File: src/rtl/perips_uart_txq.sv
// UART transmit queue: CPU-facing byte FIFO plus a bus-master engine that
// writes each byte to the UART, polls its status until done, then W1C-clears it.
module perips_uart_txq #(
  parameter int unsigned DEPTH          = 16,
  parameter int unsigned DATA_BUS_WIDTH = 32,
  parameter logic [7:0]  UART_REG_SR    = 8'h04,
  parameter logic [7:0]  UART_REG_TXD   = 8'h10
) (
  input  logic                      clk_i,
  input  logic                      rst_n_i,
  input  logic [7:0]                addr_i,
  input  logic                      data_rd_i,
  input  logic                      data_we_i,
  input  logic [DATA_BUS_WIDTH-1:0] data_i,
  output logic [DATA_BUS_WIDTH-1:0] data_o,
  output logic [7:0]                uart_addr_o,
  output logic                      uart_rd_o,
  output logic                      uart_we_o,
  output logic [DATA_BUS_WIDTH-1:0] uart_data_o,
  input  logic [DATA_BUS_WIDTH-1:0] uart_data_i,
  output logic                      irq_empty_o
);

  localparam int unsigned PTR_W = $clog2(DEPTH);
  localparam int unsigned CNT_W = PTR_W + 1;

  localparam logic [7:0] REG_CTRL = 8'h00;
  localparam logic [7:0] REG_STAT = 8'h04;
  localparam logic [7:0] REG_DATA = 8'h08;

  localparam logic [2:0] S_IDLE   = 3'd0;
  localparam logic [2:0] S_WR_TXD = 3'd1;
  localparam logic [2:0] S_RD_SR  = 3'd2;
  localparam logic [2:0] S_WAIT_SR = 3'd3;
  localparam logic [2:0] S_CLR_SR = 3'd4;

  logic [7:0]                mem_q [DEPTH];
  logic [PTR_W-1:0]          wr_ptr_q, wr_ptr_d;
  logic [PTR_W-1:0]          rd_ptr_q, rd_ptr_d;
  logic [CNT_W-1:0]          count_q, count_d;
  logic                      enable_q, enable_d;
  logic                      ovf_q, ovf_d;
  logic [7:0]                byte_q, byte_d;
  logic [2:0]                state_q, state_d;
  logic [DATA_BUS_WIDTH-1:0] data_o_q, data_o_d;
  logic [7:0]                uart_addr_q, uart_addr_d;
  logic                      uart_rd_q, uart_rd_d;
  logic                      uart_we_q, uart_we_d;
  logic [DATA_BUS_WIDTH-1:0] uart_data_q, uart_data_d;
  logic                      irq_q, irq_d;

  logic                      ctrl_we_c, stat_we_c, push_req_c;
  logic                      flush_c, empty_c, full_c, pop_c, push_ok_c;
  logic [DATA_BUS_WIDTH-1:0] rdata_c;

  // Only the low byte of CPU data and SR bit0 carry meaning here.
  logic unused_bits;
  assign unused_bits = ^{data_i[DATA_BUS_WIDTH-1:8], uart_data_i[DATA_BUS_WIDTH-1:1]};

  assign ctrl_we_c  = data_we_i && (addr_i == REG_CTRL);
  assign stat_we_c  = data_we_i && (addr_i == REG_STAT);
  assign push_req_c = data_we_i && (addr_i == REG_DATA);
  assign flush_c    = ctrl_we_c && data_i[1];
  assign empty_c    = (count_q == '0);
  assign full_c     = (count_q == CNT_W'(DEPTH));
  // A flush landing on a pop opportunity suppresses the pop so no flushed byte escapes.
  assign pop_c      = (state_q == S_IDLE) && enable_q && !empty_c && !flush_c;
  assign push_ok_c  = push_req_c && (!full_c || pop_c) && !flush_c;

  // FIFO pointers, occupancy and control/status bits
  always_comb begin
    wr_ptr_d = wr_ptr_q;
    rd_ptr_d = rd_ptr_q;
    count_d  = count_q;
    ovf_d    = ovf_q;
    enable_d = enable_q;
    if (flush_c) begin
      wr_ptr_d = '0;
      rd_ptr_d = '0;
      count_d  = '0;
    end else begin
      if (push_ok_c) wr_ptr_d = wr_ptr_q + PTR_W'(1);
      if (pop_c)     rd_ptr_d = rd_ptr_q + PTR_W'(1);
      count_d = count_q + CNT_W'(push_ok_c) - CNT_W'(pop_c);
    end
    if (push_req_c && !push_ok_c && !flush_c) ovf_d = 1'b1;
    else if (stat_we_c && data_i[3])          ovf_d = 1'b0;
    if (ctrl_we_c) enable_d = data_i[0];
  end

  // CPU read mux; reflects pre-edge state
  always_comb begin
    rdata_c = '0;
    case (addr_i)
      REG_CTRL: rdata_c[0] = enable_q;
      REG_STAT: begin
        rdata_c[0]          = empty_c;
        rdata_c[1]          = full_c;
        rdata_c[2]          = (state_q != S_IDLE);
        rdata_c[3]          = ovf_q;
        rdata_c[4 +: CNT_W] = count_q;
      end
      default: rdata_c = '0;
    endcase
    data_o_d = data_rd_i ? rdata_c : data_o_q;
  end

  // Drain FSM; UART port outputs are the registered decode of the next state
  always_comb begin
    state_d     = state_q;
    byte_d      = byte_q;
    uart_we_d   = 1'b0;
    uart_rd_d   = 1'b0;
    uart_addr_d = '0;
    uart_data_d = '0;
    case (state_q)
      S_IDLE: begin
        if (pop_c) begin
          byte_d  = mem_q[rd_ptr_q];
          state_d = S_WR_TXD;
        end
      end
      S_WR_TXD:  state_d = S_RD_SR;
      S_RD_SR:   state_d = S_WAIT_SR;
      S_WAIT_SR: state_d = uart_data_i[0] ? S_CLR_SR : S_RD_SR;
      S_CLR_SR:  state_d = S_IDLE;
      default:   state_d = S_IDLE;
    endcase
    case (state_d)
      S_WR_TXD: begin
        uart_we_d   = 1'b1;
        uart_addr_d = UART_REG_TXD;
        uart_data_d = DATA_BUS_WIDTH'(byte_d);
      end
      S_RD_SR: begin
        uart_rd_d   = 1'b1;
        uart_addr_d = UART_REG_SR;
      end
      S_CLR_SR: begin
        // Writing only bit0 clears tx-done and leaves the rx flag alone.
        uart_we_d   = 1'b1;
        uart_addr_d = UART_REG_SR;
        uart_data_d = DATA_BUS_WIDTH'(1);
      end
      default: begin
        uart_we_d   = 1'b0;
        uart_rd_d   = 1'b0;
      end
    endcase
    irq_d = enable_d && (count_d == '0) && (state_d == S_IDLE);
  end

  always_ff @(posedge clk_i or negedge rst_n_i) begin
    if (!rst_n_i) begin
      wr_ptr_q    <= '0;
      rd_ptr_q    <= '0;
      count_q     <= '0;
      enable_q    <= 1'b1;
      ovf_q       <= 1'b0;
      byte_q      <= '0;
      state_q     <= S_IDLE;
      data_o_q    <= '0;
      uart_addr_q <= '0;
      uart_rd_q   <= 1'b0;
      uart_we_q   <= 1'b0;
      uart_data_q <= '0;
      irq_q       <= 1'b1;
    end else begin
      wr_ptr_q    <= wr_ptr_d;
      rd_ptr_q    <= rd_ptr_d;
      count_q     <= count_d;
      enable_q    <= enable_d;
      ovf_q       <= ovf_d;
      byte_q      <= byte_d;
      state_q     <= state_d;
      data_o_q    <= data_o_d;
      uart_addr_q <= uart_addr_d;
      uart_rd_q   <= uart_rd_d;
      uart_we_q   <= uart_we_d;
      uart_data_q <= uart_data_d;
      irq_q       <= irq_d;
    end
  end

  // Storage array needs no reset; occupancy is tracked by the pointers
  always_ff @(posedge clk_i) begin
    if (push_ok_c) mem_q[wr_ptr_q] <= data_i[7:0];
  end

  assign data_o      = data_o_q;
  assign uart_addr_o = uart_addr_q;
  assign uart_rd_o   = uart_rd_q;
  assign uart_we_o   = uart_we_q;
  assign uart_data_o = uart_data_q;
  assign irq_empty_o = irq_q;

endmodule
File: config.mk
export PLATFORM = asap7
export DESIGN_NAME = perips_uart_txq
export DESIGN_NICKNAME = d
export VERILOG_FILES = /design/src/rtl/perips_uart_txq.sv
export SDC_FILE = /design/constraint.sdc
export NUM_CORES = 1
export LEC_CHECK = 0
export BUFFER_PORTS_ARGS = -buffer_cell BUFx2_ASAP7_75t_R
export CAP_MARGIN = 20
export CORE_MARGIN = 0.75
export CORE_UTILIZATION = 62
export CORNER = TC
export CTS_CLUSTER_DIAMETER = 40
export DETAILED_ROUTE_END_ITERATION = 8
export GPL_TIMING_DRIVEN = 0
export PLACE_DENSITY_LB_ADDON = 0.2
export SETUP_SLACK_MARGIN = 10.0
export SYNTH_ARGS = -nofsm -noshare
export SYNTH_HDL_FRONTEND = slang
export SYNTH_SLANG_ARGS = --single-unit
File: constraint.sdc
# times in ps, capacitances in fF
create_clock -name clk_i -period 1190 [get_ports clk_i]
set_clock_uncertainty 20 [all_clocks]
set_input_delay 238 -clock clk_i [delete_from_list [all_inputs] [get_ports clk_i]]
set_output_delay 238 -clock clk_i [all_outputs]
set_load 0.5 [all_outputs]
Word level (Yosys, flattened, before mapping)
Memory sizes are Yosys's and may differ from the RTL's.
Cells that the tools add are included.

storage, ports and cells
  register bits = 78
  memory bits (writable) = 128
  bits of input ports = 76
  output and inout bits = 75
  memories = 1

cells by class
  add/subtract/negate cells = 4
  equal/unequal tests = 9
  muxes and demuxes = 21
  reduce and logical (&&, ||, !) cells = 30

memories
  name   depth  bits a word  rd ports  clocked after Yosys merged registers in  wr ports  RTL line  source
  mem_q  16     8            1         0                                        1         37        logic [7:0] mem_q [DEPTH];

operator list
  cell                                                  count
  two-way mux 8 bit                                     3
  two-way mux 4 bit                                     4
  one-hot mux 8 bit (2 select lines)                    1
  logical AND 1 bit                                     14
  one-hot mux 3 bit (4 select lines)                    1
  logical NOT 5 bit                                     2
  one-hot mux 5 bit (2 select lines)                    1
  equality test 3 x 2 -> 1 bit (second input constant)  3
  adder 4 x 1 -> 4 bit (second input constant)          2
  equality test 8 x 3 -> 1 bit (second input constant)  1
  equality test 8 x 4 -> 1 bit (second input constant)  1
  logical NOT 8 bit                                     1
  two-way mux 1 bit                                     7
  equality test 3 x 1 -> 1 bit (second input constant)  2
  logical NOT 3 bit                                     2
  two-way mux 3 bit                                     2
  nonzero test 2 bit                                    3
  adder 5 x 1 -> 5 bit                                  1
  equality test 5 bit (second input constant)           1
  two-way mux 5 bit                                     1
  subtractor 5 x 1 -> 5 bit                             1
  logical NOT 1 bit                                     4
  OR reduction 2 bit                                    2
  equality test 3 bit (second input constant)           1
  3 further kinds                                       3

Depth between registers and ports, before layout
Gate-level depths: netlist of run 1.

  depth in word-level cells = 14
  gate-level depth with buffers = 14
  depth with buffers taken out = 11

Least setup slack after synthesis of run 1
Ideal clock, no wire load.

  kind = input -> register
  from = input data_i[1]
  to = register irq_q, in the netlist irq_empty_o
  setup time = 22.2 ps
  arrival = 620.8 ps
  setup slack = 527.0 ps
  stages on the path = 14
  cells stage by stage = BUFx2 -> INVx1 -> OR5x1 -> BUFx2 -> AND3x1 -> BUFx2 -> OAI21x1 -> FAx1 -> INVx1 -> OR4x1 -> AND2x2 -> XNOR2x2 -> OA211x2 -> AND4x1

between the ends
  longest elaborated chain between the ends = 12

ends and longest elaborated chain
  what                            RTL line  source
  start, declared                 14        input logic [DATA_BUS_WIDTH-1:0] data_i,
  logical AND 1 bit *             63        assign flush_c = ctrl_we_c && data_i[1];
  logical NOT 1 bit               67, 68
  logical AND 1 bit               67        assign pop_c = (state_q == S_IDLE) && enable_q && !empty_c && !flush_c;
  logical OR 1 bit                68        assign push_ok_c = push_req_c && (!full_c || pop_c) && !flush_c;
  logical AND 1 bit (2 in a row)  68
  adder 5 x 1 -> 5 bit            84        count_d = count_q + CNT_W'(push_ok_c) - CNT_W'(pop_c);
  subtractor 5 x 1 -> 5 bit       84
  two-way mux 5 bit               77        if (flush_c) begin
  logical NOT 5 bit               150       irq_d = enable_d && (count_d == '0) && (state_d == S_IDLE);
  logical AND 1 bit               150
  logical AND 1 bit *             150
  named net irq_d                 50        logic irq_q, irq_d;
  end signal, assigned            181       irq_q <= irq_d;
  end, declared                   50

The timed path passes the listed nets; every way through them passes the cells marked *.
A chain may end at the register's enable or synchronous reset.

Worst setup path in the final report of run 1
Same ends and word-level chain as after synthesis.

==> out/qor.csv, run 1 <==
stage,metric,value,unit
placed_design,GP Congestion,0.6077,
setup_path,Worst path max stage delay,71,ps
synth,prevailing post-synth register cell,DFFHQNx1,
cts,H-tree levels,4,
setup_path,critical path's top delay family,buffers and inverters,
grt,GRT Total Usage,0.1288,
synth,cell area after synthesis,123.2,sq um
pwr,combinational share of power,0.387,
synth,YS warnings,1,
setup_path,WS Path Type,input pin to flip-flop,
timing,Final Hold Viols,0,
setup_path,Worst Path Arrival,688,ps
layout,Non-Filler Instances,1231,
setup_path,largest fanout on the critical path,10,
synth,fraction of registers with async set/reset,0.2381,
placed_design,I/O Buffers,41,
setup_path,"Slowest-stage cell, CP",INVx1,
grt,GRT overflow,0,
floorplanning,core area,193.3,sq um
synth,"Seq/Total Area, Yosys",0.4259,
grt,largest net degree at the start of global routing,41,
setup_path,WP data required,1229,ps
cts,postcts setup bufs,0,
floorplanning,Ports,151,
cts,Clock Latency Late Sink,86,ps
synth,Post-Syn Instances,967,
timing,Slew Limit Fails,0,
pwr,sequential power share,0.330,
cts,CTS tree,done,
pwr,switching power share of the total,0.3218,
routing,routed wire length,2553,um
grt,vias in the first global route,7532,
routing,Routed Antenna Nets,0,
routing,via count,8597,
layout,final-stage net count,1195,
setup_path,Critical R2R Capture,irq_empty_o,
status,status,"finished, final reports clean",
layout,Antenna diodes,0,
pwr,Clock power frac,0.283,
layout,share of cells above drive strength 1,0.3729,
layout,"most common cell after layout, fill and taps aside",NAND2x1,
setup_path,Worst Path Buf+Inv,5,
cts,total CTS buffers,17,
timing,Rel. slew slack,0.4160,
timing,hold_ws,45.08,ps
timing,Tightest Pin Transition,186.9,ps
layout,Layout area overhead,12.87,%
cts,CTS resizes,0,
setup_path,Worst setup SP type,input pin,
grt,global-route wire length before repair,3910,um
pwr,leakage power,134.3,nW
timing,period utilisation layout,0.5455,
routing,initial detailed-routing violation count,170,
synth,"Distinct cells, synth",36,
cts,Clock Pin Slew Worst Setup and Hold Paths,16,ps
cts,CTS max path bufs,2,
floorplanning,chip width,15.60,um
timing,setup_tns,0,ps
cts,Root Buffer,BUFx4,
setup_path,crit-path cells,"BUFx2, INVx1, OR5x1, BUFx2, AND3x1, BUFx2, OAI21x1, FAx1, INVx1, OR4x1, AND2x2, XNOR2x2, OA211x2, AND4x1",
setup_path,Critical Path Stages,14,
pwr,P_int,0.3870,mW
setup_path,Crit path top cell by count,BUFx2,
synth,"FF+latch count, synth",168,
placed_design,DP HPWL,1799,um
routing,Via density,6.984,
floorplanning,initial core utilization,0.6375,
routing,wire per inst,2.074,um
timing,Period minus WS final,649.1,ps
floorplanning,Rows,51,
timing,RSZ-0062 raised after global routing,false,
pwr,worst vdd ir,1.669,mV
setup_path,Reg2Reg Depth,11,
pwr,NetSw,0.1837,mW
floorplanning,die area,243.3,sq um
hold_path,HP Start,mem_q[13][1],
hold_path,Hold Crit Class,flip-flop to flip-flop,
hold_path,hold depth,2,
routing,DRC,0,
placed_design,Inst Count DP,1201,
floorplanning,Die Height,15.60,um
pwr,Power Density,4104,mW/mm^2
cts,post-cts hold buffer count,0,
routing,Initial DRT Pass Iterations,4,
synth,Syn Area/Cell,0.1275,sq um
setup_path,CP Capture Type,flip-flop,
hold_path,Hold Path End,mem_q[13][1],
timing,f_max,1541,MHz
setup_path,R2R Setup Slk,663,ps
run,max cap viols,0,
timing,Final Setup Violations,0,
cts,number of clock sinks,168,
setup_path,reg2reg start,count_q[1],
layout,most frequent cells in the layout,"186 x NAND2x1, 136 x BUFx2, 128 x DFFHQNx1",
-- metrics by stage --
| stage | util | power (mW) | cell area (sq um) | setup slack, ps |
|---|---|---|---|---|
| finish | 0.7195 | 0.5708 | 139.1 | 540.9 |
| global placement | 0.6889 | 0.4091 | 133.2 | 470.4 |
| floorplan | - | 0.3708 | 127.2 | 527.0 |
| detailed placement | 0.6889 | 0.4106 | 133.2 | 465.1 |
| global route | 0.7195 | 0.5838 | 139.1 | 539.6 |
| CTS | 0.7195 | 0.5683 | 139.1 | 549.0 |
-- how the worst max path moves through the flow --
stage	to	startpoint	slack (ps)
floorplan	irq_empty_o	data_i[1]	527
global placement	irq_empty_o	data_i[1]	470
detailed placement	irq_empty_o	data_i[1]	465
CTS	irq_empty_o	data_i[1]	549
global route	irq_empty_o	data_i[1]	540
finish	irq_empty_o	data_i[1]	541
-- registers in the layout, summed over array words and instances, names as in the netlist, 2 cells and up --
| name | count |
|---|---|
| mem_q | 128 |
| data_o | 9 |
| uart_addr_o | 2 |
| uart_data_o | 8 |
| state_q | 3 |
| rd_ptr_q | 4 |
| wr_ptr_q | 4 |
| count_q | 5 |
-- power groups by stage --
stage               clock, mW  combinational (mW)  sequential (mW)
floorplan                   0               0.179            0.192
global placement            0               0.216            0.193
detailed placement          0               0.217            0.193
CTS                     0.162               0.218            0.188
global route            0.167               0.228            0.189
finish                  0.161               0.221            0.188
-- synthesized netlist by cell type (10+ instances only) --
| library cell | number | area, sq um |
|---|---|---|
| OR2x2 | 10 | 0.8748 |
| OR3x1 | 42 | 3.674 |
| OA211x2 | 65 | 7.582 |
| OA21x2 | 127 | 12.96 |
| AND2x2 | 12 | 1.050 |
| NAND2x1 | 186 | 16.27 |
| AND3x1 | 21 | 1.837 |
| OR4x1 | 13 | 1.327 |
| AO21x1 | 21 | 1.837 |
| BUFx6f | 12 | 1.750 |
| DFFASRHQNx1 | 40 | 15.16 |
| DFFHQNx1 | 128 | 37.32 |
| BUFx2 | 92 | 6.707 |
| BUFx3 | 16 | 1.400 |
| NOR2x1 | 17 | 1.487 |
| INVx1 | 113 | 4.943 |
-- logic make-up after synthesis --
group,Yosys count,synth area share
fa+ha+maj,1,0.001656
xor+xnor,7,0.009109
buf+inv,239,0.1281
simple gates,314,0.2276
other cells,2,0.0007098
flops,168,0.4259
compound gates,236,0.2069
-- worst min-delay path: stages (launching register included) --
cell	delay, ps
DFFHQNx1	49
INVx1	10
AO21x1	20
-- layer usage --
metal	wire (um)	vias to the layer above	GRT usage
M7	0	-	0
M1	-	3310	-
M5	72	0	0.03315
M4	320	83	0.03765
M6	0	0	0
M3	1251	564	0.2604
M2	908	4640	0.2989
-- final cells by class --
class	count	area, sq um
Buffer	126	10.85
Clock buffer	26	5.657
Multi-Input combinational cell	558	54.88
Clock inverter	4	0.2624
Fill cell	1011	54.22
Sequential cell	168	52.49
Inverter	113	4.943
Tap cell	102	2.974
Timing Repair Buffer	41	2.989
Tie cell	93	4.068
Note: power is estimated with default switching activity, not from simulation.
==> run 2, diff against run 1 <==
- CORE_UTILIZATION: 62 -> 52
- clock period: 1190 -> 530 ps (I/O delays scaled with it)
==> run 2 against run 1 <==
Critical path depth decreased by 2. Sequential cell count is the same. Wire length grew 0.59%. Global-route usage is 1.9 points lower. Non-clock buffer count rose by 2. Clock power up 130%. Hold slack got worse by 21 ps. Largest cell class unchanged. Largest power group unchanged.
==> out/qor.csv, run 2 (synthesized netlist as in run 1, its figures left out) <==
stage,metric,value,unit,change
floorplanning,core area,231.9,sq um,+20%
layout,Non-Filler Instances,1245,,+1.1%
timing,period utilisation layout,0.8849,,
layout,area of the multi-input gates,54.88,sq um,unchanged
timing,Rel. slew slack,0.4430,,+0.02700
setup_path,WP data required,579,ps,-650 ps
cts,CTS tree,done,,
placed_design,GP Congestion,0.5994,,-1.4%
setup_path,Worst setup SP type,flip-flop,,
floorplanning,Rows,56,,+9.8%
timing,Tightest Pin Transition,178.2,ps,-8.640 ps
timing,Final Hold Viols,0,,unchanged
cts,H-tree levels,4,,unchanged
timing,Slew Limit Fails,0,,unchanged
layout,Top reg by flops,mem_q,,
grt,GRT overflow,0,,unchanged
cts,CTS resizes,0,,unchanged
hold_path,Hold Path End,state_q[2],,
timing,Period minus WS final,469.0,ps,
routing,DRC,0,,unchanged
layout,most frequent cells in the layout,"186 x NAND2x1, 135 x BUFx2, 128 x DFFHQNx1",,
grt,vias in the first global route,7529,,-0.040%
timing,hold_ws,23.96,ps,-21.12 ps
routing,Initial DRT Pass Iterations,4,,unchanged
floorplanning,initial core utilization,0.5315,,-0.1060
floorplanning,die area,285.4,sq um,+17%
setup_path,largest fanout on the critical path,7,,-3
placed_design,DP HPWL,1835,um,+2.0%
pwr,worst vdd ir,4.920,mV,+190%
setup_path,Critical R2R Capture,irq_empty_o,,
routing,via count,8539,,-0.67%
pwr,Power Density,9202,mW/mm^2,+120%
cts,Root Buffer,BUFx4,,
cts,Clock Pin Slew Worst Setup and Hold Paths,18,ps,+2 ps
timing,setup_tns,0,ps,unchanged
setup_path,Reg2Reg Depth,12,,+1
hold_path,Hold Crit Class,input pin to flip-flop,,
timing,RSZ-0062 raised after global routing,false,,
setup_path,Worst path max stage delay,85,ps,+13 ps
setup_path,Worst Path Arrival,518,ps,-170 ps
grt,global-route wire length before repair,3905,um,-0.13%
run,max cap viols,0,,unchanged
status,status,"finished, final reports clean",,
layout,final-stage net count,1197,,+0.17%
layout,filler cell count,1278,,+26%
layout,Antenna diodes,0,,unchanged
floorplanning,Ports,151,,unchanged
layout,Layout Utilization,0.6031,,-0.1164
timing,Final WS setup,60.99,ps,-479.9 ps
layout,max reg flops,128,,unchanged
layout,"most common cell after layout, fill and taps aside",NAND2x1,,
layout,Layout area overhead,13.47,%,
setup_path,R2R Setup Slk,61,ps,-602 ps
routing,Via density,6.859,,-1.8%
layout,Reg area,52.49,sq um,unchanged
cts,CTS max path bufs,2,,unchanged
pwr,leakage power,134.6,nW,+0.22%
setup_path,"Slowest-stage cell, CP",DFFASRHQNx1,,
hold_path,HP Start,uart_data_i[0],,
cts,Clock Latency Late Sink,86,ps,about the same
routing,routed wire length,2568,um,+0.59%
floorplanning,chip width,16.90,um,+8.3%
layout,share of cells above drive strength 1,0.3769,,+0.003979
grt,largest net degree at the start of global routing,41,,unchanged
setup_path,reg2reg start,count_q[1],,
setup_path,WS Path Type,flip-flop to flip-flop,,
setup_path,crit-path cells,"AND4x1, AOI211x1, AND3x1, BUFx2, OAI21x1, FAx1, INVx1, OR4x1, AND2x2, XNOR2x2, OA211x2, AND4x1",,
placed_design,Inst Count DP,1211,,+0.83%
cts,total CTS buffers,17,,unchanged
setup_path,critical path's top delay family,simple AND/OR/NAND/NOR gates,,
floorplanning,Die Height,16.90,um,+8.3%
routing,wire per inst,2.063,um,-0.54%
timing,f_max,2132,MHz,
placed_design,Setup WS pre-CTS,-20.47,ps,-485.5 ps
cts,number of clock sinks,168,,unchanged
routing,Routed Antenna Nets,0,,unchanged
placed_design,I/O Buffers,41,,unchanged
setup_path,Worst Path Buf+Inv,2,,-3
setup_path,Crit path top cell by count,AND4x1,,
setup_path,CP Capture Type,flip-flop,,
timing,Final Setup Violations,0,,unchanged
grt,GRT Total Usage,0.1100,,-0.01876
routing,initial detailed-routing violation count,164,,-3.5%
hold_path,hold depth,2,,unchanged
-- run 2: cell types whose count changed in the layout (fill, tap and decap cells not counted) --
| cell | previous run | this run |
|---|---|---|
| INVx6 | 0 | 4 |
| BUFx3 | 16 | 18 |
| INVx1 | 114 | 112 |
| BUFx2 | 136 | 135 |
| BUFx24 | 4 | 3 |
| CKINVDCx5p33 | 0 | 1 |
| INVx2 | 0 | 1 |
| INVx3 | 3 | 2 |
| INVx5 | 0 | 1 |
-- run 2: worst register-to-register path, stage by stage, from the launching register on --
cell         delay (ps)
DFFASRHQNx1          85
AND4x1               45
AOI211x1             35
AND3x1               33
BUFx2                27
OAI21x1              15
FAx1                 29
INVx1                20
OR4x1                35
AND2x2               21
XNOR2x2              31
OA211x2              26
AND4x1               31
-- run 2: worst max-delay path by stage --
| stage | startpoint | endpoint | slack [ps] | cells past startpoint |
|---|---|---|---|---|
| floorplan | addr_i[5] | irq_empty_o | 13 | 12 |
| global placement | data_i[1] | irq_empty_o | -23 | 14 |
| detailed placement | data_i[1] | irq_empty_o | -20 | 14 |
| CTS | count_q[1] | irq_empty_o | 20 | 11 |
| global route | count_q[1] | irq_empty_o | 48 | 12 |
| finish | count_q[1] | irq_empty_o | 61 | 12 |
-- run 2: final cells by class --
cell class / instances / area share
tie: 93 / 0.02909
clock inverter: 8 / 0.007402
tap: 112 / 0.02335
sequential: 168 / 0.3753
clock buffer: 24 / 0.03680
timing repair buffer: 43 / 0.02262
inverter: 113 / 0.03545
multi-input combinational: 558 / 0.3924
buffer: 126 / 0.07756
-- run 2: report_power, final --
part / leakage, nW / internal [mW] / total, mW / switching (mW)
combinational: 92.1 / 0.242 / 0.500 / 0.257
clock: 8.80 / 0.212 / 0.366 / 0.153
sequential: 33.7 / 0.402 / 0.421 / 0.0195
total: 135 / 0.857 / 1.29 / 0.430
-- run 2: metal layers --
| layer | share of wire | track usage | wire (um) |
|---|---|---|---|
| M7 | 0 | 0 | 0 |
| M6 | 0 | 0 | 0 |
| M5 | 0.022 | 0.01997 | 56 |
| M4 | 0.10 | 0.02603 | 260 |
| M3 | 0.49 | 0.2275 | 1260 |
| M2 | 0.39 | 0.2617 | 990 |
-- run 2: repair_timing --
action,in CTS,in global routing
hold buffers,0,0
setup buffers,0,2
setup endpoints to repair,0,1
-- run 2: metrics by stage --
step | cell area [sq um] | total power, mW
after floorplan | 127.2 | 0.8325
after global placement | 133.5 | 0.9216
after detailed placement | 133.5 | 0.9231
after CTS | 139.7 | 1.281
after global routing | 139.9 | 1.319
final | 139.9 | 1.287
==> run 3, diff against run 2 <==
- ABC_AREA: default -> 1
==> run 3 against run 2 <==
Core utilization fell by 1.5 points. Count of clock-buffer cells in the layout fell by 4. Synthesized area rose by 1.6%. Cell area rose by 0.31%. Register-to-register slack got worse by 22 ps. Critical endpoint unchanged. Largest cell class unchanged. Largest power group unchanged.
==> out/qor.csv, run 3 <==
stage,metric,value,unit,change
status,status,"finished, final reports clean",,
grt,GRT overflow,0,,unchanged
grt,GRT Total Usage,0.1160,,+0.005993
floorplanning,chip width,17.01,um,+0.70%
timing,period utilisation layout,0.9258,,+0.04091
hold_path,Hold Crit Class,input pin to flip-flop,,
synth,Area contributors post-synth,"DFFHQNx1 30%, DFFASRHQNx1 12%, AO21x1 8.2%, OA21x2 8.2%, NOR2x1 6.7%",,
cts,Clock Pin Slew Worst Setup and Hold Paths,17,ps,about the same
placed_design,Inst Count DP,1192,,-1.6%
layout,most frequent cells in the layout,"130 x BUFx2, 128 x DFFHQNx1, 117 x AO21x1",,
setup_path,Critical R2R Capture,irq_empty_o,,
setup_path,largest fanout on the critical path,7,,unchanged
synth,commonest cells in the netlist,"128 x DFFHQNx1, 117 x AO21x1, 100 x OA21x2, 96 x NOR2x1, 95 x BUFx2",,
routing,initial detailed-routing violation count,156,,-4.9%
setup_path,WP data required,575,ps,-4 ps
hold_path,Hold Path End,state_q[2],,
timing,Tightest Pin Transition,174.8,ps,-3.412 ps
synth,top-count cell post-synth,DFFHQNx1,,
synth,prevailing post-synth register cell,DFFHQNx1,,
routing,Routed Antenna Nets,0,,unchanged
hold_path,HP Start,uart_data_i[0],,
setup_path,R2R Setup Slk,39,ps,-22 ps
synth,Post-Syn Instances,953,,-1.4%
timing,hold_ws,23.56,ps,-0.3953 ps
cts,H-tree levels,4,,unchanged
setup_path,Reg2Reg Depth,17,,+5
hold_path,hold depth,2,,unchanged
layout,design area,140.3,sq um,+0.31%
setup_path,Worst setup SP type,flip-flop,,
placed_design,Setup WS pre-CTS,-19.05,ps,+1.428 ps
setup_path,Worst path max stage delay,61,ps,-24 ps
pwr,Power Density,8991,mW/mm^2,-2.3%
layout,Non-Filler Instances,1224,,-1.7%
synth,area share of the largest cell type after synthesis,0.2982,,-0.004657
setup_path,crit-path cells,"BUFx6f, NAND2x2, NOR3x2, NOR2x2, OAI21x1, NOR2x2, INVx2, AOI21x1, INVx1, FAx1, INVx1, OR4x1, NAND2x1, AOI21x1, NOR3x1, OAI21x1, AOI21x1",,
synth,YS warnings,1,,unchanged
floorplanning,die area,289.5,sq um,+1.4%
run,max cap viols,0,,unchanged
layout,Antenna diodes,0,,unchanged
timing,Final Hold Viols,0,,unchanged
routing,wire per inst,2.233,um,+8.3%
layout,share of cells above drive strength 1,0.2955,,-0.08138
pwr,Power Total,1.261,mW,-2.0%
layout,Top reg by flops,mem_q,,
timing,setup_tns,0,ps,unchanged
timing,Slew Limit Fails,0,,unchanged
synth,"Distinct cells, synth",38,,+5.6%
layout,final-stage net count,1175,,-1.8%
synth,"FF+latch count, synth",168,,unchanged
layout,Layout Utilization,0.5882,,-0.01494
placed_design,Post-DP Area,135.0,sq um,+1.1%
setup_path,Worst Path Arrival,536,ps,+17 ps
floorplanning,Ports,151,,unchanged
synth,"Seq/Total Area, Yosys",0.4193,,-0.006548
placed_design,GP Congestion,0.5837,,-2.6%
floorplanning,initial core utilization,0.5248,,-0.006717
grt,largest net degree at the start of global routing,41,,unchanged
routing,via count,8744,,+2.4%
grt,global-route wire length before repair,4122,um,+5.6%
cts,number of clock sinks,168,,unchanged
floorplanning,Rows,57,,+1.8%
setup_path,Crit path top cell by count,AOI21x1,,
synth,fraction of registers with async set/reset,0.2381,,unchanged
setup_path,WS Path Type,flip-flop to flip-flop,,
synth,Syn Area/Cell,0.1313,sq um,+3.1%
pwr,worst vdd ir,3.804,mV,-23%
cts,CTS max path bufs,2,,unchanged
timing,RSZ-0062 raised after global routing,false,,
cts,Clock Latency Late Sink,86,ps,about the same
timing,Final WS setup,39.31,ps,-21.68 ps
floorplanning,core area,238.5,sq um,+2.9%
setup_path,reg2reg start,count_q[1],,
layout,Layout area overhead,12.08,%,
grt,vias in the first global route,7596,,+0.89%
layout,"most common cell after layout, fill and taps aside",BUFx2,,
routing,DRC,0,,unchanged
floorplanning,Die Height,17.01,um,+0.70%
layout,max reg flops,128,,unchanged
cts,CTS tree,done,,
placed_design,DP HPWL,2044,um,+11%
routing,routed wire length,2733,um,+6.4%
synth,cell area after synthesis,125.2,sq um,+1.6%
synth,cell taking the most area after synthesis,DFFHQNx1,,
timing,f_max,2038,MHz,-4.4%
setup_path,"Slowest-stage cell, CP",DFFASRHQNx1,,
routing,Initial DRT Pass Iterations,4,,unchanged
timing,Final Setup Violations,0,,unchanged
timing,Period minus WS final,490.7,ps,+21.68 ps
timing,Rel. slew slack,0.4537,,+0.01066
cts,Root Buffer,BUFx4,,
setup_path,CP Capture Type,flip-flop,,
routing,Via density,7.144,,+4.2%
pwr,leakage power,127.7,nW,-5.1%
cts,total CTS buffers,17,,unchanged
placed_design,I/O Buffers,34,,-17%
run 3: changes by cell type after synthesis, moves of 10 or more:
cell,delta
NAND2x1,-142
AO221x1,+15
OR2x2,-10
OA21x2,-27
INVx1,-40
AND3x1,+44
OR3x1,-30
NOR2x1,+79
AOI21x1,+11
OR4x1,-10
OA211x2,-56
AO21x1,+96
OAI21x1,+57
run 3: how the worst max path moves through the flow:
stage / startpoint / endpoint / slack [ps] / cells past startpoint
after floorplan: addr_i[0] / irq_empty_o / 29 / 17
after global placement: addr_i[0] / irq_empty_o / -19 / 18
after detailed placement: addr_i[0] / irq_empty_o / -19 / 18
after CTS: count_q[3] / irq_empty_o / 31 / 16
after global routing: count_q[1] / irq_empty_o / 20 / 17
final: count_q[1] / irq_empty_o / 39 / 17
run 3: final cells by class:
type	count	area (sq um)
fillers	1311	98.23
multi-input cells	591	59.46
flip-flops and latches	168	52.49
plain buffers	116	9.812
clock buffers	20	4.082
tie cells	93	4.068
inverters	76	3.383
well taps	114	3.324
repair buffers	35	2.566
clock inverters	11	1.108
run 3: kinds of logic (layout without fill, tap and decap cells):
family | count (synthesis) | after routing | share of synthesized area
compound gates | 333 | 333 | 0.2765
xor+xnor | 5 | 5 | 0.006407
fa+ha+maj | 1 | 1 | 0.001631
buf+inv | 192 | 258 | 0.1054
flops | 168 | 168 | 0.4193
other cells | 2 | 93 | 0.0006989
simple gates | 252 | 252 | 0.1900
run 3: where the power goes:
group | internal, mW | switching (mW)
clock | 0.173 | 0.155
combinational | 0.244 | 0.273
sequential | 0.398 | 0.0179
run 3: worst max-delay path: cells and delay by family, from the launching register on:
kind            cells  cell delay (ps)
simple gates        7              160
compound gates      5              108
buf+inv             4               79
flops               1               61
fa+ha+maj           1               39
run 3: metal layers:
layer | track usage | up-vias | wire (um)
M7 | 0 | - | 0
M6 | 0 | 0 | 0
M5 | 0.02276 | 0 | 53
M4 | 0.02069 | 80 | 273
M3 | 0.2258 | 534 | 1297
M2 | 0.2986 | 4778 | 1108
M1 | - | 3352 | -
run 3: timing repair:
item,CTS,global route
setup buffers,0,1
hold buffers,0,0
setup endpoints to repair,0,1
gates resized for setup,0,1
